$ cat src/rtl/serial_alu_seq.sv
// Bit-serial sequencer for a 1-bit ALU slice: feeds operand bits LSB first,
// chains carry-out into carry-in and assembles the WIDTH-bit result and flags.
module serial_alu_seq #(
    parameter int WIDTH = 16
) (
    input  logic             clk,
    input  logic             rst_n,
    input  logic             start,
    input  logic [2:0]       op,
    input  logic             bnegate,
    input  logic [WIDTH-1:0] a,
    input  logic [WIDTH-1:0] b,
    output logic             busy,
    output logic             done,
    output logic [WIDTH-1:0] result,
    output logic             carry,
    output logic             zero,
    output logic             overflow,
    output logic             alu_a,
    output logic             alu_b,
    output logic             alu_bnegate,
    output logic [2:0]       alu_op,
    output logic             alu_cin,
    input  logic             alu_result,
    input  logic             alu_cout
);

    localparam int IW = (WIDTH > 2) ? $clog2(WIDTH) : 1;
    localparam logic [IW-1:0] LAST_IDX = IW'(WIDTH - 1);
    localparam logic [2:0] OP_ADD = 3'b100;

    typedef enum logic [1:0] {
        IDLE = 2'd0,
        RUN  = 2'd1,
        DONE = 2'd2
    } state_t;

    state_t           state, state_nxt;
    logic [WIDTH-1:0] a_l, b_l, result_sr, final_val;
    logic [2:0]       op_l;
    logic             bnegate_l, cin_reg, is_arith, last_bit;
    logic [IW-1:0]    idx;

    assign is_arith  = (op_l == OP_ADD);
    assign last_bit  = (idx == LAST_IDX);
    // The bit arriving on this edge completes the value; flags use it directly.
    assign final_val = {alu_result, result_sr[WIDTH-1:1]};

    assign busy = (state != IDLE);
    assign done = (state == DONE);

    // NOTE: every signal written in an always_comb gets a default first, so no path can infer a latch.
    always_comb begin
        state_nxt = state;
        case (state)
            IDLE:    if (start) state_nxt = RUN;
            RUN:     if (last_bit) state_nxt = DONE;
            DONE:    state_nxt = IDLE;
            default: state_nxt = IDLE;
        endcase
    end

    always_comb begin
        alu_a       = 1'b0;
        alu_b       = 1'b0;
        alu_bnegate = 1'b0;
        alu_op      = 3'b000;
        alu_cin     = 1'b0;
        if (state == RUN) begin
            alu_a       = a_l[idx];
            alu_b       = b_l[idx];
            alu_bnegate = bnegate_l;
            alu_op      = op_l;
            alu_cin     = cin_reg;
        end
    end

    // NOTE: sequential state uses non-blocking assignments so all registers update from pre-edge values.
    always_ff @(posedge clk or negedge rst_n) begin
        if (!rst_n) begin
            state     <= IDLE;
            a_l       <= '0;
            b_l       <= '0;
            op_l      <= 3'b000;
            bnegate_l <= 1'b0;
            idx       <= '0;
            cin_reg   <= 1'b0;
            result_sr <= '0;
            result    <= '0;
            carry     <= 1'b0;
            zero      <= 1'b0;
            overflow  <= 1'b0;
        end else begin
            state <= state_nxt;
            case (state)
                IDLE: begin
                    if (start) begin
                        a_l       <= a;
                        b_l       <= b;
                        op_l      <= op;
                        bnegate_l <= bnegate;
                        idx       <= '0;
                        cin_reg   <= (op == OP_ADD) & bnegate;
                        result_sr <= '0;
                    end
                end
                RUN: begin
                    result_sr <= final_val;
                    cin_reg   <= alu_cout;
                    idx       <= idx + IW'(1);
                    if (last_bit) begin
                        result   <= final_val;
                        zero     <= (final_val == '0);
                        carry    <= is_arith & alu_cout;
                        // cin_reg holds the carry into the MSB at this point.
                        overflow <= is_arith & (cin_reg ^ alu_cout);
                    end
                end
                default: ;
            endcase
        end
    end

endmodule

$ cat config.mk
export PLATFORM = ihp-sg13g2
export DESIGN_NAME = serial_alu_seq
export DESIGN_NICKNAME = d
export VERILOG_FILES = /design/src/rtl/serial_alu_seq.sv
export SDC_FILE = /design/constraint.sdc
export NUM_CORES = 1
export LEC_CHECK = 0
export CORE_MARGIN = 17
export CORE_UTILIZATION = 30
export DETAILED_ROUTE_END_ITERATION = 10
export DONT_BUFFER_PORTS = 1
export GPL_ROUTABILITY_DRIVEN = 0
export MAX_ROUTING_LAYER = Metal4
export PLACE_DENSITY_LB_ADDON = 0.08
export SLEW_MARGIN = 20
export SYNTH_ARGS = -nofsm -noshare
export SYNTH_HDL_FRONTEND = slang
export SYNTH_SLANG_ARGS = --single-unit
$ cat constraint.sdc
create_clock -name clk -period 1.7 [get_ports clk]
set_input_delay 0.17 -clock clk [delete_from_list [all_inputs] [get_ports clk]]
set_output_delay 0.17 -clock clk [all_outputs]
set_load 0.02 [all_outputs]
$ cat ihp-sg13g2_excerpts/config.mk
# Some lines of ihp-sg13g2/config.mk
# The design's config.mk overrides what is set with ?=.
export DONT_USE_CELLS += \
sg13g2_lgcp_1 \
sg13g2_sighold \
sg13g2_slgcp_1 \
sg13g2_dfrbp_2
export IO_PLACER_V ?= Metal2
export IO_PLACER_H ?= Metal3
export MIN_ROUTING_LAYER    ?= Metal2
export MAX_ROUTING_LAYER    ?= Metal5
$ cat ihp-sg13g2_excerpts/tech.lef
# Some lines of ihp-sg13g2/lef/sg13g2_tech.lef
LAYER Metal1
  TYPE ROUTING ;
  DIRECTION HORIZONTAL ;
  PITCH 0.42 ;
  WIDTH 0.16 ;
END Metal1
LAYER Metal2
  TYPE ROUTING ;
  DIRECTION VERTICAL ;
  PITCH 0.48 ;
  WIDTH 0.20 ;
END Metal2
LAYER Metal3
  TYPE ROUTING ;
  DIRECTION HORIZONTAL ;
  PITCH 0.42 ;
  WIDTH 0.20 ;
END Metal3
LAYER Metal4
  TYPE ROUTING ;
  DIRECTION VERTICAL ;
  PITCH 0.48 ;
  WIDTH 0.20 ;
END Metal4
LAYER Metal5
  TYPE ROUTING ;
  DIRECTION HORIZONTAL ;
  PITCH 0.42 ;
  WIDTH 0.20 ;
END Metal5
# Some lines of ihp-sg13g2/lef/sg13g2_stdcell.lef
SITE CoreSite
  CLASS CORE ;
  SIZE 0.48 BY 3.78 ;
END CoreSite
$ cat ihp-sg13g2_excerpts/setRC.tcl
# Some lines of ihp-sg13g2/setRC.tcl
# Resistance in kohm and capacitance in pF, per um of wire. Final timing uses extracted values instead.
set_layer_rc -layer Metal2 -resistance 2.53519E-03 -capacitance 1.69121E-04
set_layer_rc -layer Metal3 -resistance 1.54329E-03 -capacitance 1.82832E-04
set_layer_rc -layer Metal4 -resistance 6.31424E-04 -capacitance 1.66454E-04
set_layer_rc -layer Metal5 -resistance 6.84051E-04 -capacitance 8.57431E-05
set_wire_rc -signal -resistance 2.07259E-03 -capacitance 1.73072E-04
set_wire_rc -clock -resistance 2.48603E-03 -capacitance 1.44812E-04
$ cat ihp-sg13g2_excerpts/cells.lib
/* An excerpt, not the whole library; the values are those that the flow read. It holds, for a
   selection of cell families, the type with the most instances after synthesis of the first run.
   Some cells of the worst setup path after synthesis of the first run are included. Delay tables
   are given for some arcs of that path, cut to the rows and columns near its slews and loads. Of an
   arc's conditions, only those that set its delay on the path are kept. The other tables are
   samples, cut to their first index points. Other cells, attributes and tables are omitted. */
/* ihp-sg13g2/lib/sg13g2_stdcell_typ_1p20V_25C.lib */
library (sg13g2_stdcell_typ_1p20V_25C) {
  delay_model : table_lookup;
  capacitive_load_unit (1,pf);
  leakage_power_unit : "1pW";
  time_unit : "1ns";
  voltage_unit : "1V";
  input_threshold_pct_fall : 50;
  input_threshold_pct_rise : 50;
  nom_temperature : 25;
  nom_voltage : 1.2;
  output_threshold_pct_fall : 50;
  output_threshold_pct_rise : 50;
  slew_lower_threshold_pct_fall : 20;
  slew_lower_threshold_pct_rise : 20;
  slew_upper_threshold_pct_fall : 80;
  slew_upper_threshold_pct_rise : 80;
  operating_conditions (sg13g2_stdcell_typ_1p20V_25C) {
    process : 1;
    temperature : 25;
    voltage : 1.2;
  }
  lu_table_template (TIMING_DELAY_7x7ds1) {
    variable_1 : input_net_transition;
    variable_2 : total_output_net_capacitance;
  }
  power_lut_template (passive_POWER_7x1ds1) {
    variable_1 : input_transition_time;
  }
  cell (sg13g2_a21oi_1) {
    area : 9.072;
    pin (Y) {
      direction : "output";
      function : "!((A1*A2)+B1)";
      timing () {
        related_pin : "A1";
        timing_sense : negative_unate;
        timing_type : combinational;
        cell_fall (TIMING_DELAY_7x7ds1) {
          index_1 ("0.0186, 0.0966");
          index_2 ("0.001, 0.0234");
          values ( \
            "0.0394872, 0.134277", \
            "0.0686326, 0.176287" \
          );
        }
      }
    }
    pin (A1) {
      direction : "input";
      capacitance : 0.00301392;
    }
    pin (A2) {
      direction : "input";
      capacitance : 0.00304949;
    }
    pin (B1) {
      direction : "input";
      capacitance : 0.00287829;
    }
  }
  cell (sg13g2_a22oi_1) {
    area : 10.8486;
    cell_leakage_power : 138.865;
    pin (Y) {
      direction : "output";
      function : "!((A1*A2)+(B1*B2))";
    }
    pin (A1) {
      direction : "input";
      capacitance : 0.00310361;
    }
    pin (A2) {
      direction : "input";
      capacitance : 0.00309569;
    }
    pin (B1) {
      direction : "input";
      capacitance : 0.00303787;
    }
    pin (B2) {
      direction : "input";
      capacitance : 0.00301539;
    }
  }
  cell (sg13g2_buf_2) {
    area : 9.072;
    pin (X) {
      direction : "output";
      function : "A";
      timing () {
        related_pin : "A";
        timing_sense : positive_unate;
        timing_type : combinational;
        cell_rise (TIMING_DELAY_7x7ds1) {
          index_1 ("0.0966, 0.174, 0.3294");
          index_2 ("0.001, 0.0468");
          values ( \
            "0.0935084, 0.164723", \
            "0.117733, 0.190429", \
            "0.152792, 0.229717" \
          );
        }
      }
    }
    pin (A) {
      direction : "input";
      capacitance : 0.00261926;
    }
  }
  cell (sg13g2_dfrbpq_1) {
    area : 48.9888;
    cell_leakage_power : 510.516;
    pin (Q) {
      direction : "output";
      function : "IQ";
      timing () {
        related_pin : "CLK";
        timing_sense : non_unate;
        timing_type : rising_edge;
        cell_rise (TIMING_DELAY_7x7ds1) {
          index_1 ("0.0186, 0.0966");
          index_2 ("0.0234, 0.039");
          values ( \
            "0.221556, 0.264872", \
            "0.259702, 0.303134" \
          );
        }
      }
    }
    pin (CLK) {
      direction : "input";
      capacitance : 0.00276968;
      internal_power () {
        rise_power (passive_POWER_7x1ds1) {
          index_1 ("0.0186, 0.0966, 0.174");
          values ( \
            "0.0110468, 0.0106605, 0.0106869" \
          );
        }
      }
    }
    pin (D) {
      direction : "input";
      capacitance : 0.00141962;
    }
    pin (RESET_B) {
      direction : "input";
      capacitance : 0.00508666;
    }
    ff (IQ,IQN) {
      clear : "RESET_B'";
      clocked_on : "CLK";
      next_state : "D";
    }
  }
  cell (sg13g2_inv_1) {
    area : 5.4432;
    cell_leakage_power : 63.0032;
    pin (Y) {
      direction : "output";
      function : "!(A)";
    }
    pin (A) {
      direction : "input";
      capacitance : 0.00286745;
    }
  }
  cell (sg13g2_mux2_1) {
    area : 18.144;
    cell_leakage_power : 246.339;
    pin (X) {
      direction : "output";
      function : "(!S*A0)+(S*A1)";
      timing () {
        related_pin : "S";
        timing_sense : negative_unate;
        timing_type : combinational;
        when : "(A0 * !A1)";
        cell_fall (TIMING_DELAY_7x7ds1) {
          index_1 ("0.0186, 0.0966");
          index_2 ("0.001, 0.0234, 0.039");
          values ( \
            "0.138607, 0.204684, 0.240811", \
            "0.171992, 0.237997, 0.274246" \
          );
        }
      }
    }
    pin (A0) {
      direction : "input";
      capacitance : 0.00278055;
    }
    pin (A1) {
      direction : "input";
      capacitance : 0.00288461;
    }
    pin (S) {
      direction : "input";
      capacitance : 0.00505031;
    }
  }
  cell (sg13g2_mux4_1) {
    area : 38.1024;
    pin (X) {
      direction : "output";
      function : "(A0*(!S0*!S1))+(A1*(S0*!S1))+(A2*(!S0*S1))+(A3*(S0*S1))";
      timing () {
        related_pin : "A1";
        timing_sense : positive_unate;
        timing_type : combinational;
        cell_fall (TIMING_DELAY_7x7ds1) {
          index_1 ("0.0186, 0.0966");
          index_2 ("0.001, 0.0234");
          values ( \
            "0.161784, 0.241322", \
            "0.192336, 0.271941" \
          );
        }
      }
    }
    pin (A0) {
      direction : "input";
      capacitance : 0.0027824;
    }
    pin (A1) {
      direction : "input";
      capacitance : 0.00275974;
    }
    pin (A2) {
      direction : "input";
      capacitance : 0.00278105;
    }
    pin (A3) {
      direction : "input";
      capacitance : 0.00284281;
    }
    pin (S0) {
      direction : "input";
      capacitance : 0.00824878;
    }
    pin (S1) {
      direction : "input";
      capacitance : 0.00501805;
    }
  }
  cell (sg13g2_nand2_1) {
    area : 7.2576;
    pin (Y) {
      direction : "output";
      function : "!(A*B)";
      timing () {
        related_pin : "B";
        timing_sense : negative_unate;
        timing_type : combinational;
        cell_rise (TIMING_DELAY_7x7ds1) {
          index_1 ("0.0186, 0.0966");
          index_2 ("0.001, 0.0234");
          values ( \
            "0.0264791, 0.090237", \
            "0.0522366, 0.133473" \
          );
        }
      }
    }
    pin (A) {
      direction : "input";
      capacitance : 0.00288593;
    }
    pin (B) {
      direction : "input";
      capacitance : 0.00297812;
    }
  }
}
# The excerpt's cells in the synthesized netlist of the first run
[synth_cells_by_type]
columns = ["lib_cell", "count", "area_um2"]
rows = [
  ["dfrbpq_1", 77, 3772.1],
  ["mux2_1", 65, 1179.4],
  ["inv_1", 24, 130.6],
  ["a22oi_1", 18, 195.3],
  ["nand2_1", 10, 72.6],
  ["mux4_1", 4, 152.4],
  ["a21oi_1", 3, 27.2],
  ["buf_2", 2, 18.1],
  ["other types (18)", 56, 645.9],
  ["all cells", 259, 6193.7],
]

# Slew, load and delay along the worst setup path after synthesis of the first run
# OpenSTA, ideal clock, no wires.
[synth_path_start]
path_kind = "flip-flop to output port"
launch_clk_at_ns = 0.0000
[synth_arcs]
columns = ["lib_cell", "arc", "edges", "input_transition_ns", "fanout", "load_cap_pF", "arc_delay_ns", "out_arrival_ns"]
rows = [
  ["dfrbpq_1", "CLK to Q", "rise to rise", 0.0000, 3, 0.0298, 0.2303, 0.2303],
  ["buf_2", "A to X", "rise to rise", 0.1289, 10, 0.0325, 0.1530, 0.3833],
  ["mux2_1", "S to X", "rise to fall", 0.0785, 1, 0.0027, 0.1693, 0.5526],
  ["mux4_1", "A1 to X", "fall to fall", 0.0346, 1, 0.0029, 0.1747, 0.7273],
  ["nand2_1", "B to Y", "fall to rise", 0.0382, 1, 0.0030, 0.0390, 0.7663],
  ["a21oi_1", "A1 to Y", "rise to fall", 0.0295, 1, 0.0200, 0.1255, 0.8918],
]
[synth_path_end]
t_arrival_ns = 0.8918
t_required_ns = 1.5300
slack_ns = 0.6382

==> impl_metrics.ini, run 1 <==
[detailed_routing]
metal2_length_um = 6150
drtIter0Drc = 48
ant_nets = 0
dr.max_layer_used = Metal4
dr.pass1.iters = 4
vias = 2065
vias_per_cell = 6.45
metal4_length_um = 35
metal3_wirelength_um = 5280
totalWireLength_um = 11500
drc = 0
routedWlPerCell_um = 35.8

[pwr]
pwr-share-comb = 0.190
leakagePower_nw = 848
power_frac_clock = 0.267
powerDensity_mw_per_mm2 = 1010
seqPwrFrac = 0.542
switching_power_mw = 1.70
total_power_mw = 7.57
power.internal_mw = 5.88
swShare = 0.224
ir_drop_v = 0.0119

[logic_synthesis]
yosys_most_used_dff = dfrbpq_1
synth_fp_nets = 300
synth_area_mm2 = 0.00619
syn_avg_cell_area_um2 = 23.9
seq_area_frac_synth = 0.609
yosysWarnings = 1
yosysMostFrequentCell = dfrbpq_1
synthDistinctLibCells = 26
synth_top_cell_area_share = 0.609
synth_top_area_cell = dfrbpq_1
synth.area.top_cells = dfrbpq_1, mux2_1, a22oi_1
ys_seq_elements = 77
yosys-top-cells-count = dfrbpq_1, mux2_1, inv_1
synth_cells = 259

[global_routing]
grt_pass1_vias = 2333
grt_max_degree = 77
antenna_found_initial = 0
grt_pass1_wl_um = 17100
gr-total-overflow = 0
grt_usage = 0.0692

[place]
placed_area_mm2 = 0.00616
post-place-ws_ns = 0.401
placed_cells = 266
dp_hpwl_um = 7880
portBuffers = 0

[critical_path]
crit_family = multiplexers
critPathKind = register to primary output
slowest_stage = dfrbpq_1
worst_r2r_path_depth = 4
timing.rr.end = b_l[8]$_DFFE_PN0P_
r2r_start = state[0]$_DFFE_PN0P_
critPathLaunchType = register
crit_end = alu_b
crit_required_ns = 1.53
crit_start = idx[2]$_DFFE_PN0P_
cp_data_arrival_time_ns = 1.40
crit_path_cell_trace = buf_2 > mux2_1 > mux4_1 > nand2_1 > a21oi_1
crit_path_max_incr_delay_ns = 0.31
path_depth = 5
crit_path_end_kind = primary output
critPathBufInv = 1
r2r_slack_ns = 0.43
crit_fanout = 8

[clocking]
ctsResizeCount = 0
clock_latency_ns = 0.30
cts_setup_buffers = 0
cts_hold_buf = 30
cts_tree = done
cts_buffers = 17
cts_max_level = 4
clockRootBuffer = buf_8
cts_buffer_depth = 2
cts_sinks = 77
clk_pin_slew_ns = 0.03

[cells_and_area]
fillCellCount = 1190
area_delta_synth_final_pct = 20.8
top_regs = a_l (16), b_l (16), result (16)
fin_cells = 320
nNetsFinal = 360
num_antenna_cells = 0
post-route-util = 0.374
drive_above_1_share = 0.0875
final_cell_area_mm2 = 0.00748

[sta]
drv_fanout = 2
postLayoutSetupSlackWorst_ns = 0.134
final_hold_viol_count = 17
max_slew.worst_pin.slew_ns = 0.407
whs_ns = -0.00581
setup_tns_ns = 0
skew_ns = 0.0125
setup_violations = 0
max_freq_mhz = 639
slew_headroom = 0.838
final.min_clock_period_ns = 1.57
rsz0062_at_grt = no
slew_viol_final = 0
period_share = 0.921

[flow_run]
maxCapViolCount = 0

[floorplanning]
num_rows = 37
taps = 0
initial_utilization = 0.310
die_w_um = 178
die_h_um = 178
ioPinCount = 69
core_mm2 = 0.0200
die_area_mm2 = 0.0316

[hold_path]
holdCritPathClass = input pin to async pin

[run_status]
status = finished with violations
violations = hold timing, fanout limit
[final cells by class]
cell class | count | area (um2) | area share
multi-input cells | 143 | 2050 | 0.274
clock buffers | 17 | 749 | 0.100
flip-flops and latches | 77 | 3770 | 0.504
inverters | 24 | 131 | 0.0175
clock inverters | 3 | 16.3 | 0.00218
repair buffers | 56 | 767 | 0.103
[metal layers]
metal | vias up | track usage
Metal1 | 1100 | -
Metal2 | 954 | 0.124
Metal3 | 11 | 0.0807
Metal4 | 0 | 0
Metal5 | - | -
[power by group through the flow]
stage	registers, mW	clock network (mW)	logic [mW]
finish	4.11	2.02	1.44
detailed placement	4.16	0	1.42
floorplan	3.96	0	1.29
global placement	4.17	0	1.42
CTS	4.14	2.06	1.46
global route	4.21	2.13	1.59
[how the worst min path moves through the flow]
stage	cells past startpoint	slack, ns	end
6_report	0	-0.006	a_l[15]$_DFFE_PN0P_
5_1_grt	1	0.008	op_l[0]$_DFFE_PN0P_
4_1_cts	1	0.001	b_l[13]$_DFFE_PN0P_
3_5_place_dp	2	0.29	carry$_DFFE_PN0P_
3_3_place_gp	2	0.29	carry$_DFFE_PN0P_
2_1_floorplan	0	0.27	a_l[0]$_DFFE_PN0P_
[cell families (layout without fill, tap and decap cells)]
logic type      Yosys count  after routing  share of synthesized area
simple gates             46             46                     0.0683
buf+inv                  39            100                     0.0606
compound gates           27             27                     0.0447
xor+xnor                  1              1                    0.00234
flops                    77             77                      0.609
mux                      69             69                      0.215
[worst register-to-register path: cells and delay by family, from the launching register on]
| family | cells | stage delay, ns |
|---|---|---|
| mux | 1 | 0.20 |
| buf+inv | 1 | 0.24 |
| simple gates | 2 | 0.47 |
| flops | 1 | 0.26 |
[placed cells by master, fill, tap and decap left out, types with 2 or more instances in the layout]
| master | netlist | final |
|---|---|---|
| buf_8 | 4 | 3 |
| o21ai_1 | 6 | 6 |
| a22oi_1 | 18 | 18 |
| mux4_1 | 4 | 4 |
| nor4_1 | 5 | 5 |
| inv_1 | 24 | 27 |
| nand2b_1 | 5 | 5 |
| dlygate4sd3_1 | 0 | 34 |
| buf_2 | 2 | 7 |
| or2_1 | 3 | 3 |
| nor3_1 | 2 | 2 |
| a21oi_1 | 3 | 3 |
| and2_1 | 5 | 5 |
| buf_16 | 1 | 16 |
| nand2_1 | 10 | 10 |
| mux2_1 | 65 | 65 |
| buf_1 | 4 | 12 |
| nor2_1 | 5 | 5 |
| nand4_1 | 6 | 6 |
| dfrbpq_1 | 77 | 77 |
(Power assumes the default switching activity.)
==> run 2, diff against run 1 <==
==> constraint.sdc (replaced) <==
create_clock -name clk -period 1.7 [get_ports clk]
set_input_delay 0.255 -clock clk [delete_from_list [all_inputs] [get_ports clk]]
set_output_delay 0.255 -clock clk [all_outputs]
set_load 0.02 [all_outputs]
==> run 2 against run 1 <==
Against the previous run: critical endpoint unchanged; the flow finishes with violations (fanout limit); routed wire length shrank 5.3%; via count decreased by 8.7%; hold slack improved by 0.072 ns; die area unchanged; combinational power decreased by 3%; critical path type unchanged.
==> impl_metrics.ini, run 2 (synthesis results as in run 1) <==
[run_status]
status = finished with violations
violations = fanout limit

[pwr]
powerDensity_mw_per_mm2 = 1090
ir_drop_v = 0.0177
leakagePower_nw = 867

[floorplanning]
die_w_um = 178
num_rows = 37
initial_utilization = 0.310
ioPinCount = 69
core_mm2 = 0.0200
die_h_um = 178
die_area_mm2 = 0.0316
taps = 0

[critical_path]
critPathLaunchType = register
critPathKind = register to primary output
crit_fanout = 8
crit_path_end_kind = primary output
cp_data_arrival_time_ns = 1.29
crit_required_ns = 1.44

[sta]
drv_fanout = 1
slew_viol_final = 0
slew_headroom = 0.887
max_slew.worst_pin.slew_ns = 0.284
setup_violations = 0
setup_tns_ns = 0
period_share = 0.907
max_freq_mhz = 649
skew_ns = 0.00188
rsz0062_at_grt = no
final_hold_viol_count = 0
final.min_clock_period_ns = 1.54

[global_routing]
grt_max_degree = 78
gr-total-overflow = 0
antenna_found_initial = 0
grt_pass1_vias = 2049
grt_pass1_wl_um = 15900
grt_usage = 0.0669

[detailed_routing]
drtIter0Drc = 91
drc = 0
routedWlPerCell_um = 37.7
vias = 1885
dr.pass1.iters = 4
totalWireLength_um = 10900
vias_per_cell = 6.55
ant_nets = 0

[place]
placed_area_mm2 = 0.00613
placed_cells = 268
portBuffers = 0
dp_hpwl_um = 7840

[cells_and_area]
fillCellCount = 1241
top_regs = a_l (16), b_l (16), result (16)
layout_commonest_cell = dfrbpq_1
num_antenna_cells = 0
drive_above_1_share = 0.0903
layout_common_cells = dfrbpq_1, mux2_1, inv_1
fin_cells = 288
final_cell_area_mm2 = 0.00692
area_delta_synth_final_pct = 11.7
nNetsFinal = 328

[flow_run]
maxCapViolCount = 0

[clocking]
cts_max_level = 4
clk_pin_slew_ns = 0.03
clock_latency_ns = 0.29
cts_tree = done
cts_buffer_depth = 2
cts_buffers = 17
cts_hold_buf = 0
cts_sinks = 77
clockRootBuffer = buf_8
cts_setup_buffers = 0

[hold_path]
holdCritPathClass = input pin to async pin
## run 2: cell types whose count changed in the layout (fill, tap and decap cells not counted), sizes merged
cell         change
dlygate4sd3     -34
buf              +2
## run 2: metrics by stage
| step | power [mW] | setup slack [ns] | util | hold WS, ns |
|---|---|---|---|---|
| 6_report | 7.51 | 0.159 | 0.346 | 0.0661 |
| 5_1_grt | 7.87 | 0.0404 | 0.346 | 0.0621 |
| 4_1_cts | 7.60 | 0.0168 | 0.345 | 0.0613 |
| 3_5_place_dp | 5.55 | 0.305 | 0.306 | 0.302 |
| 3_3_place_gp | 5.55 | 0.328 | 0.306 | 0.292 |
| 2_1_floorplan | 5.25 | 0.553 | - | 0.279 |
## run 2: path summary, 6_finish.rpt
check	slack [ns]	cells after the start	startpoint	to
setup / recovery	0.16	5	idx[2]$_DFFE_PN0P_	alu_b
hold / removal	0.07	0	rst_n	a_l[10]$_DFFE_PN0P_
setup reg to reg	0.40	5	state[0]$_DFFE_PN0P_	carry$_DFFE_PN0P_
hold reg to reg	0.31	2	cin_reg$_DFFE_PN0P_	cin_reg$_DFFE_PN0P_
max in group asynchronous	1.58	0	rst_n	result_sr[12]$_DFFE_PN0P_
min in group clk	0.08	2	alu_cout	carry$_DFFE_PN0P_
## run 2: metal layers
| metal | global-route usage | wire (um) |
|---|---|---|
| Metal2 | 0.122 | 6010 |
| Metal4 | 0 | 95 |
| Metal3 | 0.0758 | 4760 |
| Metal5 | - | 0 |
## run 2: worst max-delay path, cell delays in order (launching register included)
cell      delay [ns]
dfrbpq_1        0.28
buf_4           0.18
mux2_1          0.17
mux4_1          0.19
nand2_1         0.06
a21oi_2         0.11
## run 2: cell type report
class | instances | area [um2] | area share
Sequential cell | 77 | 3770 | 0.545
Multi-Input combinational cell | 143 | 2060 | 0.297
Clock buffer | 17 | 749 | 0.108
Timing Repair Buffer | 24 | 191 | 0.0275
Inverter | 24 | 131 | 0.0189
Clock inverter | 3 | 16.3 | 0.00236
## run 2: power by group
group	switching [mW]	internal (mW)
Sequential	0.512	3.59
Clock	0.600	1.41
Combinational	0.560	0.834
Total	1.67	5.84
## run 2: repair_timing
item                       4_1_cts  5_1_grt
pin swaps                        0        0
gates resized for setup          1        4
setup endpoints to repair        1        2
==> run 3, diff against run 2 <==
--- a/config.mk
+++ b/config.mk
@@ -5,6 +5,8 @@
 export SDC_FILE = /design/constraint.sdc
 export NUM_CORES = 1
 export LEC_CHECK = 0
+export CELL_PAD_IN_SITES_DETAIL_PLACEMENT = 1
+export CELL_PAD_IN_SITES_GLOBAL_PLACEMENT = 2
 export CORE_MARGIN = 17
 export CORE_UTILIZATION = 30
 export DETAILED_ROUTE_END_ITERATION = 10
==> constraint.sdc (replaced) <==
create_clock -name clk -period 1.55 [get_ports clk]
set_input_delay 0.2325 -clock clk [delete_from_list [all_inputs] [get_ports clk]]
set_output_delay 0.2325 -clock clk [all_outputs]
set_load 0.02 [all_outputs]
==> run 3 against run 2 <==
Against the previous run: the flow still finishes with violations (fanout limit); final cell count rose by 2.4%; core utilization grew 1.2 points; sequential share of layout area is 1.7 points lower; clock skew is 0.018 ns higher; critical path type unchanged; critical endpoint is now alu_a.
==> impl_metrics.ini, run 3 (synthesis results as in run 1) <==
[critical_path]
crit_required_ns = 1.32
r2r_slack_ns = 0.32
timing.rr.end = result[13]$_DFFE_PN0P_
crit_start = idx[2]$_DFFE_PN0P_
worst_r2r_path_depth = 6
crit_fanout = 8
critPathKind = register to primary output
crit_path_end_kind = primary output
r2r_start = idx[2]$_DFFE_PN0P_
cp_data_arrival_time_ns = 1.18
critPathLaunchType = register
crit_end = alu_a

[floorplanning]
taps = 0
core_mm2 = 0.0200
die_h_um = 178
die_area_mm2 = 0.0316
initial_utilization = 0.310
ioPinCount = 69
num_rows = 37
die_w_um = 178

[pwr]
power.internal_mw = 6.52
swShare = 0.221
ir_drop_v = 0.0198
total_power_mw = 8.37
leakagePower_nw = 843
pwr-share-comb = 0.200
powerDensity_mw_per_mm2 = 1170
seqPwrFrac = 0.537
switching_power_mw = 1.85
power_frac_clock = 0.263

[global_routing]
antenna_found_initial = 0
gr-total-overflow = 0
grt_pass1_vias = 2289
grt_usage = 0.0681
grt_pass1_wl_um = 16700
grt_max_degree = 78

[cells_and_area]
drive_above_1_share = 0.129
layout_common_cells = dfrbpq_1, mux2_1, inv_1
area_delta_synth_final_pct = 15.4
nNetsFinal = 335
layout_commonest_cell = dfrbpq_1
fin_cells = 295
num_antenna_cells = 0
post-route-util = 0.357
top_regs = a_l (16), b_l (16), result (16)
final_cell_area_mm2 = 0.00715

[sta]
slew_headroom = 0.859
slew_viol_final = 0
setup_tns_ns = 0
setup_violations = 0
rsz0062_at_grt = no
whs_ns = 0.0406
period_share = 0.912
final_hold_viol_count = 0
final.min_clock_period_ns = 1.41
postLayoutSetupSlackWorst_ns = 0.136
skew_ns = 0.0195
max_freq_mhz = 707
drv_fanout = 1
max_slew.worst_pin.slew_ns = 0.354

[clocking]
cts_buffers = 17
cts_tree = done
cts_buffer_depth = 2
clock_latency_ns = 0.30
cts_max_level = 4
clk_pin_slew_ns = 0.03
cts_sinks = 77
clockRootBuffer = buf_8

[place]
placed_area_mm2 = 0.00621
dp_hpwl_um = 7780
portBuffers = 0
placed_cells = 267
post-place-ws_ns = 0.256

[hold_path]
holdCritPathClass = input pin to async pin

[detailed_routing]
drtIter0Drc = 63
metal4_length_um = 21
totalWireLength_um = 10900
ant_nets = 0
drc = 0
metal3_wirelength_um = 4870
dr.pass1.iters = 4
vias = 1957
dr.max_layer_used = Metal4
routedWlPerCell_um = 36.8
vias_per_cell = 6.63
metal2_length_um = 5960

[run_status]
violations = fanout limit
status = finished with violations

[flow_run]
maxCapViolCount = 0
[run 3: cell count changes in the layout (fill, tap and decap cells not counted)]
cell / change
dfrbpq_2: +3
buf_8: +6
dfrbpq_1: -3
buf_4: +2
buf_2: +1
buf_1: -9
dlygate4sd3_1: +7
[run 3: power groups by stage]
stage / Clock [mW] / Combinational, mW / Sequential [mW]
after floorplan: 0 / 1.41 / 4.34
after global placement: 0 / 1.60 / 4.56
after detailed placement: 0 / 1.62 / 4.55
after CTS: 2.25 / 1.64 / 4.53
after global routing: 2.34 / 1.85 / 4.61
final: 2.20 / 1.67 / 4.49
[run 3: layer usage]
metal,global-route usage,vias to the layer above
Metal5,-,-
Metal4,0,0
Metal3,0.0804,2
Metal2,0.120,903
Metal1,-,1052
[run 3: how the worst min path moves through the flow]
| stage | to | startpoint | slack [ns] | depth (start not counted) |
|---|---|---|---|---|
| after floorplan | cin_reg$_DFFE_PN0P_ | cin_reg$_DFFE_PN0P_ | 0.28 | 2 |
| after global placement | result_sr[1]$_DFFE_PN0P_ | result_sr[1]$_DFFE_PN0P_ | 0.30 | 2 |
| after detailed placement | bnegate_l$_DFFE_PN0P_ | bnegate_l$_DFFE_PN0P_ | 0.31 | 1 |
| after CTS | carry$_DFFE_PN0P_ | alu_cout | 0.03 | 2 |
| after global routing | b_l[13]$_DFFE_PN0P_ | b[13] | 0.0002 | 1 |
| final | a_l[10]$_DFFE_PN0P_ | rst_n | 0.04 | 0 |
[run 3: what timing repair did]
action | 4_1_cts | 5_1_grt
endpoints found under the setup margin | 2 | 2
hold buffers | 0 | 7
hold endpoints to repair | 0 | 9
gates resized for setup | 2 | 10
setup buffers | 0 | 1
[run 3: worst max-delay path: stages (launching register included)]
cell and delay (ns):
dfrbpq_2 0.20, buf_8 0.09, mux4_1 0.21, nor2_1 0.04, or4_1 0.20, a21oi_2 0.14
[run 3: area by class of cell]
cell class	count	area [um2]
Clock buffer	17	749
Clock inverter	3	16.3
Fill cell	1276	12900
Inverter	24	131
Multi-Input combinational cell	143	2060
Sequential cell	77	3780
Timing Repair Buffer	31	419
